## config.mk

```make
export PLATFORM = asap7
export DESIGN_NAME = bus_fabric
export DESIGN_NICKNAME = d
export VERILOG_FILES = /design/src/rtl/bus_fabric.sv
export SDC_FILE = /design/constraint.sdc
export NUM_CORES = 1
export LEC_CHECK = 0
export ABC_AREA = 0
export BUFFER_PORTS_ARGS = -buffer_cell BUFx3_ASAP7_75t_R
export CAP_MARGIN = 40
export CORE_ASPECT_RATIO = 0.5
export CORE_MARGIN = 1
export CORE_UTILIZATION = 35
export CORNER = WC
export DETAILED_ROUTE_END_ITERATION = 12
export PLACE_DENSITY_LB_ADDON = 0.3
export SYNTH_ARGS = -nofsm -noshare
export SYNTH_HDL_FRONTEND = slang
export SYNTH_SLANG_ARGS = --single-unit
```

## constraint.sdc

```tcl
# times in ps, capacitances in fF
create_clock -name clk_i -period 520 [get_ports clk_i]
set_input_delay 52 -clock clk_i [delete_from_list [all_inputs] [get_ports clk_i]]
set_output_delay 52 -clock clk_i [all_outputs]
set_load 1 [all_outputs]
```

## src/rtl/bus_fabric.sv

```systemverilog
// Single-master, N-slave bus interconnect: base/mask decode, per-slave ready, bus error on miss/timeout.
// Latency: decode miss -> rvalid next cycle; hit -> rvalid two cycles after accept plus slave wait states.
// Backpressure: one transaction in flight; m_gnt_o is low outside IDLE, so new requests wait.
//
// Ports:
//   clk_i, rst_ni                  clock, asynchronous active-low reset
//   m_req_i/m_we_i/m_addr_i/       master request, direction, address,
//   m_wdata_i/m_hb_i               write data and size (00 word, 01 half, 10 byte)
//   m_gnt_o                        request accepted this cycle (combinational, IDLE only)
//   m_rvalid_o/m_rdata_o/m_err_o   one-cycle response pulse; data/error hold between pulses
//   s_cs_o                         one-hot slave select, high only while accessing
//   s_we_o/s_addr_o/               registered write enable, address,
//   s_wdata_o/s_hb_o               write data and size
//   s_rdata_i/s_ready_i            packed slave read data and per-slave completion
module bus_fabric #(
    parameter int N_SLAVES = 4,
    parameter int ADDR_W   = 32,
    parameter int DATA_W   = 32,
    parameter int TIMEOUT  = 15,
    parameter logic [N_SLAVES*ADDR_W-1:0] SLV_BASE =
        {32'h0000_3000, 32'h0000_2000, 32'h0000_1000, 32'h0000_0000},
    parameter logic [N_SLAVES*ADDR_W-1:0] SLV_MASK =
        {32'hFFFF_F000, 32'hFFFF_FFF0, 32'hFFFF_F000, 32'hFFFF_F000}
) (
    input  logic                         clk_i,
    input  logic                         rst_ni,
    input  logic                         m_req_i,
    input  logic                         m_we_i,
    input  logic [ADDR_W-1:0]            m_addr_i,
    input  logic [DATA_W-1:0]            m_wdata_i,
    input  logic [1:0]                   m_hb_i,
    output logic                         m_gnt_o,
    output logic                         m_rvalid_o,
    output logic [DATA_W-1:0]            m_rdata_o,
    output logic                         m_err_o,
    output logic [N_SLAVES-1:0]          s_cs_o,
    output logic                         s_we_o,
    output logic [ADDR_W-1:0]            s_addr_o,
    output logic [DATA_W-1:0]            s_wdata_o,
    output logic [1:0]                   s_hb_o,
    input  logic [N_SLAVES*DATA_W-1:0]   s_rdata_i,
    input  logic [N_SLAVES-1:0]          s_ready_i
);

    localparam int CNT_W = $clog2(TIMEOUT + 1);

    typedef enum logic [1:0] {IDLE, ACCESS, RESP} state_t;

    state_t              state_q, state_d;
    logic [CNT_W-1:0]    cnt_q;
    logic [N_SLAVES-1:0] cs_q;
    logic                we_q;
    logic [ADDR_W-1:0]   addr_q;
    logic [DATA_W-1:0]   wdata_q;
    logic [1:0]          hb_q;
    logic [DATA_W-1:0]   rdata_q;
    logic                err_q;

    logic                hit;
    logic [N_SLAVES-1:0] hit_oh;
    logic                sel_ready;
    logic [DATA_W-1:0]   sel_rdata;
    logic                timed_out;

    // Scan from the top slot down so the lowest-index match is the last one written.
    always_comb begin
        hit    = 1'b0;
        hit_oh = '0;
        for (int k = N_SLAVES - 1; k >= 0; k--) begin
            if ((m_addr_i & SLV_MASK[k*ADDR_W +: ADDR_W]) == SLV_BASE[k*ADDR_W +: ADDR_W]) begin
                hit       = 1'b1;
                hit_oh    = '0;
                hit_oh[k] = 1'b1;
            end
        end
    end

    // cs_q is one-hot while in ACCESS, so it doubles as the response mux select;
    // ready from any unselected slot is masked off here.
    always_comb begin
        sel_rdata = '0;
        for (int k = 0; k < N_SLAVES; k++) begin
            if (cs_q[k]) begin
                sel_rdata = sel_rdata | s_rdata_i[k*DATA_W +: DATA_W];
            end
        end
    end

    assign sel_ready = |(s_ready_i & cs_q);
    assign timed_out = (cnt_q == CNT_W'(TIMEOUT - 1));

    always_ff @(posedge clk_i or negedge rst_ni) begin
        if (!rst_ni) begin
            state_q <= IDLE;
        end else begin
            state_q <= state_d;
        end
    end

    always_comb begin
        state_d    = state_q;
        m_gnt_o    = 1'b0;
        m_rvalid_o = 1'b0;
        case (state_q)
            IDLE: begin
                // Gated with reset so the grant also reads 0 while reset is held.
                m_gnt_o = m_req_i & rst_ni;
                if (m_req_i) begin
                    state_d = hit ? ACCESS : RESP;
                end
            end
            ACCESS: begin
                if (sel_ready || timed_out) begin
                    state_d = RESP;
                end
            end
            RESP: begin
                m_rvalid_o = 1'b1;
                state_d    = IDLE;
            end
            default: state_d = IDLE;
        endcase
    end

    always_ff @(posedge clk_i or negedge rst_ni) begin
        if (!rst_ni) begin
            cnt_q   <= '0;
            cs_q    <= '0;
            we_q    <= 1'b0;
            addr_q  <= '0;
            wdata_q <= '0;
            hb_q    <= '0;
            rdata_q <= '0;
            err_q   <= 1'b0;
        end else begin
            case (state_q)
                IDLE: begin
                    if (m_req_i) begin
                        if (hit) begin
                            cs_q    <= hit_oh;
                            we_q    <= m_we_i;
                            addr_q  <= m_addr_i;
                            wdata_q <= m_wdata_i;
                            hb_q    <= m_hb_i;
                            cnt_q   <= '0;
                        end else begin
                            err_q   <= 1'b1;
                            rdata_q <= '0;
                        end
                    end
                end
                ACCESS: begin
                    if (sel_ready) begin
                        rdata_q <= we_q ? '0 : sel_rdata;
                        err_q   <= 1'b0;
                        cs_q    <= '0;
                        we_q    <= 1'b0;
                    end else if (timed_out) begin
                        rdata_q <= '0;
                        err_q   <= 1'b1;
                        cs_q    <= '0;
                        we_q    <= 1'b0;
                    end else begin
                        cnt_q <= cnt_q + CNT_W'(1);
                    end
                end
                default: ;
            endcase
        end
    end

    assign m_rdata_o = rdata_q;
    assign m_err_o   = err_q;
    assign s_cs_o    = cs_q;
    assign s_we_o    = we_q;
    assign s_addr_o  = addr_q;
    assign s_wdata_o = wdata_q;
    assign s_hb_o    = hb_q;

endmodule

```

## asap7_excerpts/config.mk

```make
# From asap7/config.mk (excerpt)
# A value set with ?= is a default, which the design's own settings replace.
export DONT_USE_CELLS          = *x1p*_ASAP7* *xp*_ASAP7*
export DONT_USE_CELLS          += SDF* ICG*
export IO_PLACER_H             ?= M4
export IO_PLACER_V             ?= M5
export MIN_ROUTING_LAYER       ?= M2
export MIN_CLK_ROUTING_LAYER   ?= M4
export MAX_ROUTING_LAYER       ?= M7
```

## asap7_excerpts/tech.lef

```lef
# From asap7/lef/asap7_tech_1x_201209.lef (excerpt)
LAYER M2
  TYPE ROUTING ;
  DIRECTION HORIZONTAL ;
  WIDTH 0.018 ;
  PITCH 0.045 0.036 ;
END M2
LAYER M3
  TYPE ROUTING ;
  DIRECTION VERTICAL ;
  PITCH 0.036 ;
  WIDTH 0.018 ;
END M3
LAYER M4
  TYPE ROUTING ;
  DIRECTION HORIZONTAL ;
  PITCH 0.048 ;
  WIDTH 0.024 ;
END M4
LAYER M5
  TYPE ROUTING ;
  DIRECTION VERTICAL ;
  PITCH 0.048 ;
  WIDTH 0.024 ;
END M5
LAYER M6
  TYPE ROUTING ;
  DIRECTION HORIZONTAL ;
  PITCH 0.064 ;
  WIDTH 0.032 ;
END M6
LAYER M7
  TYPE ROUTING ;
  DIRECTION VERTICAL ;
  PITCH 0.064 ;
  WIDTH 0.032 ;
  TYPE ROUTING ;
  DIRECTION VERTICAL ;
END M7
# From asap7/lef/asap7sc7p5t_28_R_1x_220121a.lef (excerpt)
SITE asap7sc7p5t
  CLASS CORE ;
  SIZE 0.054 BY 0.270 ;
END asap7sc7p5t
```

## asap7_excerpts/setRC.tcl

```tcl
# From asap7/setRC.tcl (excerpt)
# Resistance in kohm and capacitance in fF, per um of wire. Final timing uses extracted values instead.
set_layer_rc -layer M2 -resistance 4.62311E-02 -capacitance 1.84542E-01
set_layer_rc -layer M3 -resistance 3.63251E-02 -capacitance 1.53955E-01
set_layer_rc -layer M4 -resistance 2.03083E-02 -capacitance 1.89434E-01
set_layer_rc -layer M5 -resistance 1.93005E-02 -capacitance 1.71593E-01
set_layer_rc -layer M6 -resistance 1.18619E-02 -capacitance 1.76146E-01
set_layer_rc -layer M7 -resistance 1.25311E-02 -capacitance 1.47030E-01
set_wire_rc -signal -resistance 3.23151E-02 -capacitance 1.73323E-01
set_wire_rc -clock -resistance 5.13971E-02 -capacitance 1.44549E-01
```

## asap7_excerpts/cells.lib

```liberty
/* Excerpt of the cell library that the flow read, with its values unchanged. Cells: for some kinds
   of gate, the type with the most instances after synthesis of run 1. It also covers part of the
   worst setup path after layout of run 1. Delay tables are given for some arcs of that path. Units
   and nominal conditions, the same in each file, are given once. Everything else is left out. */
/* asap7/lib/NLDM/asap7sc7p5t_AO_RVT_SS_nldm_211120.lib.gz */
library (asap7sc7p5t_AO_RVT_SS_nldm_211120) {
  delay_model : table_lookup;
  capacitive_load_unit (1,ff);
  leakage_power_unit : "1pW";
  time_unit : "1ps";
  voltage_unit : "1V";
  nom_temperature : 100;
  nom_voltage : 0.63;
  operating_conditions (PVT_0P63V_100C) {
    process : 1;
    temperature : 100;
    voltage : 0.63;
  }
  cell (AO22x1_ASAP7_75t_R) {
    area : 0.13122;
    leakage_power () {
      value : 1510.12;
    }
    pin (Y) {
      direction : output;
      function : "(A1 * A2) + (B1 * B2)";
    }
    pin (A1) {
      direction : input;
      capacitance : 0.347415;
      rise_capacitance : 0.347415;
      fall_capacitance : 0.346017;
    }
    pin (A2) {
      direction : input;
      capacitance : 0.380679;
      rise_capacitance : 0.378304;
      fall_capacitance : 0.380679;
    }
    pin (B1) {
      direction : input;
      capacitance : 0.36981;
      rise_capacitance : 0.36981;
      fall_capacitance : 0.365026;
    }
    pin (B2) {
      direction : input;
      capacitance : 0.395381;
      rise_capacitance : 0.395381;
      fall_capacitance : 0.395198;
    }
  }
}
/* asap7/lib/NLDM/asap7sc7p5t_INVBUF_RVT_SS_nldm_220122.lib.gz */
library (asap7sc7p5t_INVBUF_RVT_SS_nldm_211120) {
  lu_table_template (delay_template_7x7_x1) {
    variable_1 : input_net_transition;
    variable_2 : total_output_net_capacitance;
  }
  cell (BUFx2_ASAP7_75t_R) {
    area : 0.0729;
    pin (Y) {
      direction : output;
      function : "A";
      timing () {
        related_pin : "A";
        timing_sense : positive_unate;
        timing_type : combinational;
        cell_rise (delay_template_7x7_x1) {
          index_1 ("5, 10, 20, 40, 80, 160, 320");
          index_2 ("1.44, 2.88, 5.76, 11.52, 23.04, 46.08, 92.16");
          values ( \
            "24.4071, 29.7048, 39.3654, 58.0474, 95.0163, 168.819, 316.285", \
            "26.3042, 31.6256, 41.1868, 59.9505, 96.839, 170.67, 318.201", \
            "29.897, 35.1704, 44.8399, 63.53, 100.531, 174.337, 321.807", \
            "36.702, 41.9959, 51.6744, 70.2806, 107.291, 181.112, 328.579", \
            "46.8935, 52.3365, 62.1418, 80.8792, 117.768, 191.583, 339.081", \
            "60.9308, 66.7068, 76.5867, 95.437, 132.318, 205.994, 353.48", \
            "79.8397, 86.3696, 96.8407, 115.442, 152.355, 226.391, 373.977" \
          );
        }
      }
    }
    pin (A) {
      direction : input;
      capacitance : 0.5065;
      rise_capacitance : 0.5065;
      fall_capacitance : 0.506375;
    }
  }
  cell (INVx1_ASAP7_75t_R) {
    area : 0.04374;
    leakage_power () {
      value : 707.158;
    }
    pin (Y) {
      direction : output;
      function : "!A";
    }
    pin (A) {
      direction : input;
      capacitance : 0.578766;
      rise_capacitance : 0.578766;
      fall_capacitance : 0.578112;
    }
  }
}
/* asap7/lib/NLDM/asap7sc7p5t_SEQ_RVT_SS_nldm_220123.lib */
library (asap7sc7p5t_SEQ_RVT_SS_nldm_220123) {
  lu_table_template (delay_template_7x7) {
    variable_1 : input_net_transition;
    variable_2 : total_output_net_capacitance;
  }
  cell (DFFASRHQNx1_ASAP7_75t_R) {
    area : 0.37908;
    leakage_power () {
      value : 4004.39;
    }
    pin (QN) {
      direction : output;
      function : "IQN";
      timing () {
        related_pin : "CLK";
        timing_sense : non_unate;
        timing_type : rising_edge;
        cell_rise (delay_template_7x7) {
          index_1 ("5, 10, 20, 40, 80, 160, 320");
          index_2 ("0.72, 1.44, 2.88, 5.76, 11.52, 23.04, 46.08");
          values ( \
            "75.4111, 83.5419, 97.0244, 119.339, 158.132, 232.379, 380.235", \
            "77.2531, 85.3986, 98.8772, 121.191, 159.987, 234.236, 382.081", \
            "80.9714, 89.1247, 102.605, 124.919, 163.711, 237.961, 385.814", \
            "87.9139, 96.0466, 109.524, 131.846, 170.7, 245.036, 392.446", \
            "98.813, 106.946, 120.426, 142.748, 181.592, 255.913, 403.476", \
            "114.235, 122.371, 135.837, 158.144, 196.988, 271.286, 418.959", \
            "135.732, 143.872, 157.338, 179.663, 218.5, 292.651, 440.443" \
          );
        }
      }
    }
    pin (CLK) {
      direction : input;
      capacitance : 0.433982;
      rise_capacitance : 0.433982;
      fall_capacitance : 0.433396;
    }
    pin (D) {
      direction : input;
      capacitance : 0.527811;
      rise_capacitance : 0.527811;
      fall_capacitance : 0.521693;
    }
    pin (RESETN) {
      direction : input;
      capacitance : 0.704025;
      rise_capacitance : 0.704025;
      fall_capacitance : 0.701066;
    }
    pin (SETN) {
      direction : input;
      capacitance : 1.02641;
      rise_capacitance : 1.02641;
      fall_capacitance : 1.0259;
    }
    ff (IQN,IQNN) {
      clear : "!SETN";
      clocked_on : "CLK";
      next_state : "!D";
      preset : "!RESETN";
    }
  }
}
/* asap7/lib/NLDM/asap7sc7p5t_SIMPLE_RVT_SS_nldm_211120.lib.gz */
library (asap7sc7p5t_SIMPLE_RVT_SS_nldm_211120) {
  lu_table_template (delay_template_7x7_x1) {
    variable_1 : input_net_transition;
    variable_2 : total_output_net_capacitance;
  }
  cell (AND2x2_ASAP7_75t_R) {
    area : 0.08748;
    pin (Y) {
      direction : output;
      function : "(A * B)";
      timing () {
        related_pin : "B";
        timing_sense : positive_unate;
        timing_type : combinational;
        cell_rise (delay_template_7x7_x1) {
          index_1 ("5, 10, 20, 40, 80, 160, 320");
          index_2 ("1.44, 2.88, 5.76, 11.52, 23.04, 46.08, 92.16");
          values ( \
            "27.9971, 33.6814, 43.6938, 62.556, 99.6417, 173.513, 321.044", \
            "29.6422, 35.3243, 45.3045, 64.2141, 101.282, 175.126, 322.664", \
            "32.8624, 38.5289, 48.544, 67.4141, 104.511, 178.392, 325.949", \
            "39.1545, 44.7979, 54.791, 73.6516, 110.788, 184.788, 332.309", \
            "48.3686, 54.1786, 64.3634, 83.3068, 120.4, 194.307, 341.884", \
            "61.0362, 67.081, 77.093, 96.362, 133.583, 207.427, 354.98", \
            "77.367, 84.0879, 94.6544, 113.627, 150.68, 225.064, 372.528" \
          );
        }
      }
    }
    pin (A) {
      direction : input;
      capacitance : 0.447496;
      rise_capacitance : 0.447496;
      fall_capacitance : 0.437154;
    }
    pin (B) {
      direction : input;
      capacitance : 0.490388;
      rise_capacitance : 0.489888;
      fall_capacitance : 0.490388;
    }
  }
  cell (AND3x1_ASAP7_75t_R) {
    area : 0.08748;
    leakage_power () {
      value : 1507.8;
    }
    pin (Y) {
      direction : output;
      function : "(A * B * C)";
    }
    pin (A) {
      direction : input;
      capacitance : 0.548668;
      rise_capacitance : 0.547046;
      fall_capacitance : 0.548668;
    }
    pin (B) {
      direction : input;
      capacitance : 0.511133;
      rise_capacitance : 0.511133;
      fall_capacitance : 0.501984;
    }
    pin (C) {
      direction : input;
      capacitance : 0.510343;
      rise_capacitance : 0.510343;
      fall_capacitance : 0.499426;
    }
  }
}
```

== Use of the excerpt's cells after synthesis of run 1 ==
Cells by type
  INVx1: number 113, total area 4.943 um^2
  DFFASRHQNx1: number 110, total area 41.699 um^2
  AO22x1: number 64, total area 8.398 um^2
  AND3x1: number 55, total area 4.811 um^2
  BUFx2: number 28, total area 2.041 um^2
  AND2x2: number 22, total area 1.925 um^2
  other types (20): number 138, total area 15.192 um^2
  total: number 530, total area 79.009 um^2

== Worst setup path after layout of run 1, arc by arc ==
Loads are pin plus wire capacitance. Wire resistance can move a delay away from a plain table lookup.
Launch
  kind: flip-flop to output port
  launch clock arrival: 101.0 ps
Arc by arc
  DFFASRHQNx1: arc CLK->QN, transitions rise->rise, wire delay to the input 0.0 ps, slew at the input 48.1 ps, fanout 3, output load 2.43 fF, cell delay 107.4 ps
  BUFx2: arc A->Y, transitions rise->rise, wire delay to the input 0.3 ps, slew at the input 56.5 ps, fanout 4, output load 3.26 fF, cell delay 47.4 ps
  AND3x2: arc A->Y, transitions rise->rise, wire delay to the input 0.2 ps, slew at the input 30.6 ps, fanout 8, output load 6.59 fF, cell delay 66.6 ps
  BUFx3: arc A->Y, transitions rise->rise, wire delay to the input 1.6 ps, slew at the input 60.3 ps, fanout 11, output load 7.53 fF, cell delay 52.7 ps
  AND2x2: arc B->Y, transitions rise->rise, wire delay to the input 1.5 ps, slew at the input 44.3 ps, fanout 1, output load 0.64 fF, cell delay 37.0 ps
  BUFx3: arc A->Y, transitions rise->rise, wire delay to the input 0.0 ps, slew at the input 13.7 ps, fanout 1, output load 1.58 fF, cell delay 25.1 ps
At the end point
  data arrival time: 441.1 ps
  required time: 468.0 ps
  path slack: 26.9 ps

==> results of run 1 <==
[area by class of cell]
type,instances,area (µm²),share of cell area [%]
Sequential cell,110,41.7,34.9
Timing Repair Buffer,402,34.3,28.7
Multi-Input combinational cell,269,29.5,24.7
Inverter,113,4.94,4.14
Tie cell,110,4.81,4.03
Tap cell,78,2.27,1.90
Clock buffer,11,1.06,0.890
Clock inverter,5,0.919,0.768
[sequential cells by signal, summed over array words and instances (netlist names)]
name       flops
cnt_q          4
m_err_o        1
s_cs_o         4
m_rdata_o     32
s_addr_o      32
state_q        2
s_hb_o         2
s_wdata_o     32
s_we_o         1
[cells in the final DEF (no fill, tap or decap), types with 5 or more instances in the layout]
cell / netlist / final
BUFx2_ASAP7_75t_R: 28 / 87
AO22x1_ASAP7_75t_R: 64 / 64
OR5x1_ASAP7_75t_R: 5 / 5
AND3x1_ASAP7_75t_R: 55 / 54
INVx1_ASAP7_75t_R: 113 / 113
AND2x2_ASAP7_75t_R: 22 / 22
TIEHIx1_ASAP7_75t_R: 1 / 110
BUFx3_ASAP7_75t_R: 9 / 309
AO221x1_ASAP7_75t_R: 32 / 32
OR4x1_ASAP7_75t_R: 6 / 6
DFFASRHQNx1_ASAP7_75t_R: 110 / 110
BUFx4_ASAP7_75t_R: 0 / 9
AO21x1_ASAP7_75t_R: 37 / 37
NAND2x1_ASAP7_75t_R: 6 / 6
AO21x2_ASAP7_75t_R: 21 / 21
BUFx6f_ASAP7_75t_R: 0 / 5
[cell families (layout without fill, tap and decap cells)]
logic type	count (synthesis)	in the layout	share of synthesized area, %
other cells	1	110	0.0554
buf+inv	150	531	9.84
flops	110	110	52.8
compound gates	168	168	25.8
simple gates	101	101	11.5
[metrics by stage]
step | total power [W] | cells | hold slack [ps] | instance area, µm² | utilization [%]
2_1_floorplan | 0.000149 | 639 | 23.8 | 83.8 | -
3_3_place_gp | 0.000187 | 1006 | 74.4 | 112 | 50.1
3_5_place_dp | 0.000187 | 1006 | 74.3 | 112 | 50.1
4_1_cts | 0.000292 | 1077 | 0.0103 | 118 | 52.8
5_1_grt | 0.000305 | 1098 | 0.0737 | 120 | 53.5
6_report | 0.000292 | 1098 | 8.79 | 120 | 53.5
[what timing repair did]
item                                    4_1_cts  5_1_grt
cloned                                        0        0
hold buffers                                 55       20
hold endpoints to repair                     85       18
pin swaps                                     0        0
endpoints found under the setup margin        1        1
setup buffers                                 0        1
resized for setup                             2        0
[worst paths after layout]
kind | startpoint | to | slack (ps) | cells after the start
worst max-delay path | state_q[1] | m_gnt_o | 27 | 5
min in group asynchronous | rst_ni | state_q[1] | 32 | 3
worst max register to register | cnt_q[0] | m_rdata_o[16] | 38 | 7
worst min register to register | s_cs_o[2] | s_cs_o[2] | 82 | 1
max in group asynchronous | rst_ni | s_wdata_o[15] | 407 | 3
worst min-delay path | s_rdata_i[78] | m_rdata_o[14] | 9 | 3
[power groups by stage]
stage | sequential, W | clock [W] | combinational (W)
floorplan | 0.000114 | 0 | 0.0000347
global placement | 0.000114 | 0 | 0.0000725
detailed placement | 0.000114 | 0 | 0.0000727
CTS | 0.000110 | 0.000103 | 0.0000790
global route | 0.000110 | 0.000108 | 0.0000863
finish | 0.000110 | 0.000101 | 0.0000817
[layer usage]
layer	global-route usage, %	up-vias
M7	0	-
M6	0	0
M5	4.50	0
M4	3.39	232
M3	18.0	505
M2	19.5	3741
M1	-	2692
[worst max-delay path: cells and delay by family, from the launching register on]
family / cells / cell delay (ps)
buffers and inverters: 3 / 125
flip-flops: 1 / 107
AND/OR/NAND/NOR: 2 / 104
==> results_dict.tcl, run 1 <==
set metrics [dict create \
    nets 1217 \
    post_route_cells_drive_above_1_share_pct 45.9 \
    vdd.ir_drop.worst_mv 1.26 \
    slowest_delay_ps 107 \
    synth_area_um2 79.0 \
    p_comb_share_pct 27.9 \
    dp_slack_ps 43.4 \
    route.m4.wl_um 235 \
    rows 39 \
    synth.yosys.warnings 1 \
    m2_length_um 775 \
    grt_setup_unrepaired "no" \
    prevailing_post_synth_register_cell "DFFASRHQNx1_ASAP7_75t_R" \
    drt-pass1-iter-count 4 \
    critPathArrivalTime_ps 441 \
    port_buffers 307 \
    drt-initial-drc-count 223 \
    ys_seq_elements 110 \
    die-area_um2 293 \
    vias_per_cell 6.53 \
    synth-async-reset-ratio_pct 100 \
    synth-seq-area-share_pct 52.8 \
    synth_cells 530 \
    p_sw_share_pct 34.9 \
    synth.avg_cell_area_um2 0.149 \
    clock_power_share_pct 34.4 \
    synth.most_common_cell "INVx1_ASAP7_75t_R" \
    m3_wirelength_um 1070 \
    dr_total_vias 7170 \
    drcViolationCount 0 \
    tightestPinTransition_ps 241 \
    path_cells "BUFx2, AND3x2, BUFx3, AND2x2, BUFx3" \
    grt_first_pass_wirelength_um 3450 \
    ctsRootBufferMaster "BUFx4_ASAP7_75t_R" \
    timing.slew.headroom_pct 24.7 \
    clock-sinks 110 \
    synthTopCellsByArea "DFFASRHQNx1_ASAP7_75t_R 53%, AO22x1_ASAP7_75t_R 11%, INVx1_ASAP7_75t_R 6.3%" \
    placeableCoreArea_um2 223 \
    tritoncts "done" \
    setup_violations 0 \
    place.detailed.hpwl_um 1680 \
    place.gp.congestion 0.545 \
    grt_remaining_overflow 0 \
    fill_cells 1178 \
    topmost_layer_with_routed_signal_wires "M5" \
    clock_skew_ps 9.24 \
    finalWorstSetupSlack_ps 26.9 \
    max_clock_freq_ghz 2.03 \
    min-delay-path-class "in -> reg" \
    power.density_cell_area_mw_per_mm2 2450 \
    finalWirelength_um 2260 \
    crit_path_top_delay_cell "DFFASRHQNx1_ASAP7_75t_R" \
    drv_slew 0 \
    vias_in_the_first_global_route 7001 \
    report.final.hold_viol_count 0 \
    synth.lib_cells_used.distinct 26 \
    switchingPower_w 0.000102 \
    htree_num_levels 3 \
    critPathRequiredTime_ps 468 \
    pwr-share-seq_pct 37.7 \
    cts.path.max_buffers 2 \
    initial_utilization_pct 35.4 \
    p_leak_nw 1470 \
    worst-setup-path-type "reg -> out" \
    clk_pin_slew_worst_paths_ps 48 \
    yosys.area.top_type "DFFASRHQNx1_ASAP7_75t_R" \
    critical_path_peak_fanout 11 \
    critPathLaunchType "register" \
    n_antenna_cell 0 \
    run_status "completed" \
    intPower_w 0.000189 \
    area_growth_pct 51.3 \
    die-width_um 23.2 \
    synth_commonest_cells "113 x INVx1_ASAP7_75t_R, 110 x DFFASRHQNx1_ASAP7_75t_R, 64 x AO22x1_ASAP7_75t_R" \
    layout_worst_path_cycle_share_pct 94.8 \
    synthDominantCellAreaShare_pct 52.8 \
    track_usage_pct 9.20 \
    final_antenna_net_count 0 \
    critical_path.endpoint_type "output pin" \
    clk_latency_ps 103 \
    fin_tns_setup_ps 0 \
    critical-path-top-cell-by-count "BUFx3_ASAP7_75t_R" \
    cap_viol_max_count 0 \
    num_cts_buffers 9 \
    largest_net_degree_at_the_start_of_global_routing 78 \
    post_drt_wl_per_cell_um 2.06 \
    layout_min_cycle_time_ps 493 \
    die_y_um 12.6 \
    boundaryPins 308 \
]
No activity file was read; power rests on OpenSTA's default activity.
==> run 2, diff against run 1 <==
--- a/config.mk
+++ b/config.mk
@@ -8,7 +8,7 @@
 export ABC_AREA = 0
 export BUFFER_PORTS_ARGS = -buffer_cell BUFx3_ASAP7_75t_R
 export CAP_MARGIN = 40
-export CORE_ASPECT_RATIO = 0.5
+export CORE_ASPECT_RATIO = 2
 export CORE_MARGIN = 1
 export CORE_UTILIZATION = 35
 export CORNER = WC
==> constraint.sdc (replaced) <==
# times in ps, capacitances in fF
create_clock -name clk_i -period 420 [get_ports clk_i]
set_input_delay 42 -clock clk_i [delete_from_list [all_inputs] [get_ports clk_i]]
set_output_delay 42 -clock clk_i [all_outputs]
set_load 1 [all_outputs]
==> results_dict.tcl, run 2 (synthesized netlist as in run 1, its figures left out) <==
set metrics [dict create \
    run_status "finished with violations" \
    violations "negative setup slack" \
    ctsRootBufferMaster "BUFx4_ASAP7_75t_R" \
    setup_violations 34 \
    num_cts_buffers 9 \
    critPathLaunchType "register" \
    port_buffers 307 \
    die_y_um 23.2 \
    placeableCoreArea_um2 223 \
    clock_skew_ps 9.24 \
    layout_min_cycle_time_ps 443 \
    critPathArrivalTime_ps 515 \
    worst-setup-path-type "reg -> reg" \
    finalWorstSetupSlack_ps -23.4 \
    critical_path_peak_fanout 12 \
    critical_path.endpoint_type "register" \
    m3_wirelength_um 1220 \
    cts.path.max_buffers 2 \
    die-width_um 12.6 \
    drcViolationCount 0 \
    vias_in_the_first_global_route 7382 \
    htree_num_levels 3 \
    final-instance-count-excl-fill 1294 \
    post_route_cells_drive_above_1_share_pct 53.2 \
    largest_net_degree_at_the_start_of_global_routing 47 \
    report.final.hold_viol_count 0 \
    drt-initial-drc-count 172 \
    clk_pin_slew_worst_paths_ps 53 \
    multi_input_area_um2 29.9 \
    finalWirelength_um 2490 \
    max_clock_freq_ghz 2.26 \
    vias_per_cell 5.98 \
    clk_latency_ps 102 \
    fin_total_pwr_w 0.000392 \
    tightestPinTransition_ps 218 \
    grt_setup_unrepaired "yes" \
    m2_length_um 828 \
    post_drt_wl_per_cell_um 1.93 \
    grt_remaining_overflow 0 \
    fill_cells 1139 \
    power.density_cell_area_mw_per_mm2 2990 \
    drv_slew 0 \
    initial_utilization_pct 35.4 \
    p_leak_nw 1650 \
    min-delay-path-class "in -> async" \
    sequential_cell_area_in_the_final_layout_um2 41.7 \
    grt_first_pass_wirelength_um 3810 \
    rows 78 \
    place.gp.congestion 0.556 \
    cap_viol_max_count 0 \
    final_antenna_net_count 0 \
    tritoncts "done" \
    route.m4.wl_um 315 \
    vdd.ir_drop.worst_mv 1.94 \
    n_antenna_cell 0 \
    area_growth_pct 66.2 \
    track_usage_pct 10.1 \
    leading_cell_type_in_the_layout_fill_and_taps_excluded "BUFx3_ASAP7_75t_R" \
    critPathRequiredTime_ps 491 \
    post-place-cells 1112 \
    timing.slew.headroom_pct 32.0 \
    nets 1335 \
    final_cell_mix "319 x BUFx3_ASAP7_75t_R, 189 x BUFx2_ASAP7_75t_R, 111 x INVx1_ASAP7_75t_R, 110 x DFFASRHQNx1_ASAP7_75t_R, 110 x TIEHIx1_ASAP7_75t_R" \
    dr_total_vias 7732 \
    boundaryPins 308 \
    layout_worst_path_cycle_share_pct 106 \
    die-area_um2 293 \
    drt-pass1-iter-count 4 \
    place.detailed.hpwl_um 1850 \
    clock-sinks 110 \
]
[run 2: cell type report]
class                   count  share of cell area [%]
well taps                 156                    3.46
inverters                 113                    3.79
multi-input cells         269                    22.8
clock buffers               9                   0.699
flip-flops and latches    110                    31.8
tie cells                 110                    3.66
clock inverters             7                   0.766
repair buffers            520                    33.1
[run 2: final timing paths]
path	from	end	slack, ps	cells after the start
max reg2reg	state_q[0]	m_rdata_o[5]	-23	9
min in group clk_i	s_ready_i[1]	m_err_o	7	5
max	state_q[0]	m_rdata_o[5]	-23	9
min	rst_ni	m_rdata_o[26]	5	3
min reg2reg	m_err_o	m_err_o	86	1
max in group asynchronous	rst_ni	m_rdata_o[18]	335	3
[run 2: where the power goes]
| group | total (W) | switching (W) | internal (W) |
|---|---|---|---|
| combinational | 0.000126 | 0.0000488 | 0.0000755 |
| sequential | 0.000136 | 0.000000565 | 0.000136 |
| clock | 0.000130 | 0.0000892 | 0.0000407 |
| total | 0.000392 | 0.000139 | 0.000252 |
[run 2: routing by layer]
layer	up-vias	part of all wire, %	track usage (%)
M1	2928	-	-
M2	4089	33	20.4
M3	583	49	21.0
M4	130	13	4.38
M5	2	5.1	3.95
M6	0	0	0
M7	-	0	0
[run 2: worst max-delay path, cell delays in order (launching register included)]
cell                     delay, ps
DFFASRHQNx1_ASAP7_75t_R        104
BUFx3_ASAP7_75t_R               37
INVx2_ASAP7_75t_R               12
AND2x4_ASAP7_75t_R              27
AND4x2_ASAP7_75t_R              54
BUFx3_ASAP7_75t_R               29
AO21x1_ASAP7_75t_R              28
AO21x2_ASAP7_75t_R              40
BUFx6f_ASAP7_75t_R              39
AO22x1_ASAP7_75t_R              40
[run 2: through the flow]
step | area (µm²) | setup WS, ps | utilization, % | TNS (ps) | hold slack, ps
after floorplan | 83.9 | -0.0445 | - | -0.802 | 13.8
after global routing | 131 | -35.5 | 58.9 | -1044 | 0.420
after global placement | 117 | -13.8 | 52.3 | -839 | 52.9
after CTS | 130 | -22.6 | 58.4 | -580 | 0.753
final | 131 | -23.4 | 58.9 | -556 | 5.23
after detailed placement | 117 | -20.3 | 52.3 | -1369 | 54.1
[run 2: repair_timing]
action	in CTS	in global routing
setup endpoints to repair	39	43
cloned	2	0
resized for setup	31	4
endpoints found under the hold margin	98	14
pin swaps	5	0
setup buffers	5	1
hold buffers	144	14
==> run 3, diff against run 2 <==
--- a/config.mk
+++ b/config.mk
@@ -13,6 +13,7 @@
 export CORE_UTILIZATION = 35
 export CORNER = WC
 export DETAILED_ROUTE_END_ITERATION = 12
+export MAX_ROUTING_LAYER = M5
 export PLACE_DENSITY_LB_ADDON = 0.3
 export SYNTH_ARGS = -nofsm -noshare
 export SYNTH_HDL_FRONTEND = slang
==> results_dict.tcl, run 3 (synthesized netlist as in run 1, its figures left out) <==
set metrics [dict create \
    finalWirelength_um 2490 \
    n_antenna_cell 0 \
    track_usage_pct 13.2 \
    num_cts_buffers 9 \
    cts.path.max_buffers 2 \
    post_route_cells_drive_above_1_share_pct 54.4 \
    critical_path_peak_fanout 12 \
    finalWorstSetupSlack_ps -26.3 \
    critPathLaunchType "register" \
    report.final.hold_viol_count 0 \
    layout_min_cycle_time_ps 446 \
    port_buffers 307 \
    violations "negative setup slack" \
    final_cell_mix "318 x BUFx3_ASAP7_75t_R, 191 x BUFx2_ASAP7_75t_R, 111 x INVx1_ASAP7_75t_R, 110 x DFFASRHQNx1_ASAP7_75t_R, 110 x TIEHIx1_ASAP7_75t_R" \
    tritoncts "done" \
    critical_path.endpoint_type "register" \
    nets 1341 \
    placeableCoreArea_um2 223 \
    max_clock_freq_ghz 2.24 \
    grt_remaining_overflow 0 \
    cap_viol_max_count 0 \
    layout_worst_path_cycle_share_pct 106 \
    grt_setup_unrepaired "yes" \
    htree_num_levels 3 \
    area_growth_pct 67.6 \
    fill_cells 1143 \
    grt_first_pass_wirelength_um 3770 \
    setup_violations 36 \
    clk_latency_ps 103 \
    run_status "finished with violations" \
    boundaryPins 308 \
    place.gp.congestion 0.619 \
    clock_skew_ps 9.04 \
    post_drt_wl_per_cell_um 1.92 \
    p_leak_nw 1690 \
    final_core_util_pct 59.4 \
    fin_worst_hold_slack_ps 3.59 \
    drt-pass1-iter-count 5 \
    initial_utilization_pct 35.4 \
    die-area_um2 293 \
    largest_net_degree_at_the_start_of_global_routing 43 \
    dr_total_vias 7687 \
    ctsRootBufferMaster "BUFx4_ASAP7_75t_R" \
    critPathArrivalTime_ps 520 \
    tightestPinTransition_ps 231 \
    clk_pin_slew_worst_paths_ps 52 \
    vdd.ir_drop.worst_mv 1.90 \
    drcViolationCount 0 \
    min-delay-path-class "in -> async" \
    die-width_um 12.6 \
    worst-setup-path-type "reg -> reg" \
    place.detailed.hpwl_um 1850 \
    leading_cell_type_in_the_layout_fill_and_taps_excluded "BUFx3_ASAP7_75t_R" \
    vias_per_cell 5.91 \
    critPathRequiredTime_ps 494 \
    final_antenna_net_count 0 \
    vias_in_the_first_global_route 7427 \
    drt-initial-drc-count 149 \
    die_y_um 23.2 \
    drv_slew 0 \
    power.density_cell_area_mw_per_mm2 2970 \
    clock-sinks 110 \
    rows 78 \
    timing.slew.headroom_pct 27.7 \
]
run 3: cell types whose count changed in the layout (fill, tap and decap cells not counted):
cell | before | now
AO21x1_ASAP7_75t_R | 36 | 37
AO21x2_ASAP7_75t_R | 22 | 21
AO22x1_ASAP7_75t_R | 49 | 38
AO22x2_ASAP7_75t_R | 15 | 26
BUFx2_ASAP7_75t_R | 189 | 191
BUFx3_ASAP7_75t_R | 319 | 318
BUFx4_ASAP7_75t_R | 10 | 12
BUFx6f_ASAP7_75t_R | 8 | 11
CKINVDCx6p67_ASAP7_75t_R | 0 | 1
INVx4_ASAP7_75t_R | 1 | 2
INVx6_ASAP7_75t_R | 3 | 1
NOR2x1_ASAP7_75t_R | 2 | 1
NOR2x2_ASAP7_75t_R | 0 | 1
run 3: worst max-delay path, cell delays in order (launching register included):
cell	delay (ps)
DFFASRHQNx1_ASAP7_75t_R	104
BUFx3_ASAP7_75t_R	37
INVx2_ASAP7_75t_R	12
AND2x4_ASAP7_75t_R	27
AND4x2_ASAP7_75t_R	54
BUFx3_ASAP7_75t_R	29
AO21x1_ASAP7_75t_R	27
AO21x2_ASAP7_75t_R	44
BUFx6f_ASAP7_75t_R	43
AO22x1_ASAP7_75t_R	38
run 3: worst paths after layout:
check	start	to	slack, ps	cells past startpoint
worst min-delay path	rst_ni	s_wdata_o[4]	4	3
max in group asynchronous	rst_ni	s_wdata_o[19]	329	3
worst max register to register	state_q[0]	m_rdata_o[1]	-26	9
worst max-delay path	state_q[0]	m_rdata_o[1]	-26	9
worst min register to register	m_err_o	m_err_o	88	1
min in group clk_i	s_ready_i[1]	m_err_o	9	5
run 3: through the flow:
| stage | area (µm²) | total power (W) | setup TNS [ps] | std cells | worst slack (ps) |
|---|---|---|---|---|---|
| floorplan | 83.9 | 0.000184 | -0.802 | 639 | -0.0445 |
| global placement | 117 | 0.000233 | -845 | 1112 | -13.8 |
| detailed placement | 117 | 0.000233 | -1180 | 1112 | -18.1 |
| CTS | 131 | 0.000393 | -676 | 1284 | -27.0 |
| global route | 132 | 0.000410 | -1223 | 1300 | -41.6 |
| finish | 132 | 0.000393 | -662 | 1300 | -26.3 |
run 3: timing repair:
item	4_1_cts	5_1_grt
resized for setup	31	23
hold buffers	150	10
cloned	2	1
endpoints found under the setup margin	39	46
hold endpoints to repair	113	10
setup buffers	4	5
pin swaps	3	6
run 3: area by class of cell:
class                           instances  area, µm²  area share, %
Clock inverter                          7       1.21          0.914
Tap cell                              156       4.55           3.43
Inverter                              113       4.97           3.75
Multi-Input combinational cell        269       30.1           22.7
Tie cell                              110       4.81           3.63
Timing Repair Buffer                  526       44.1           33.3
Sequential cell                       110       41.7           31.5
Clock buffer                            9      0.919          0.694
run 3: power by group:
group	leakage, nW	internal (W)	switching [W]	total [W]
Clock	28.7	0.0000406	0.0000890	0.000130
Sequential	203	0.000136	0.000000587	0.000136
Combinational	1450	0.0000766	0.0000493	0.000127
run 3: per-layer routing:
metal  GRT usage [%]  routed length (µm)  vias up
M7                 -                   0        -
M6                 -                   0        0
M5              4.00                 137        0
M4              4.22                 287      131
M3              21.1                1220      581
M2              20.3                 850     4035
M1                 -                   -     2940
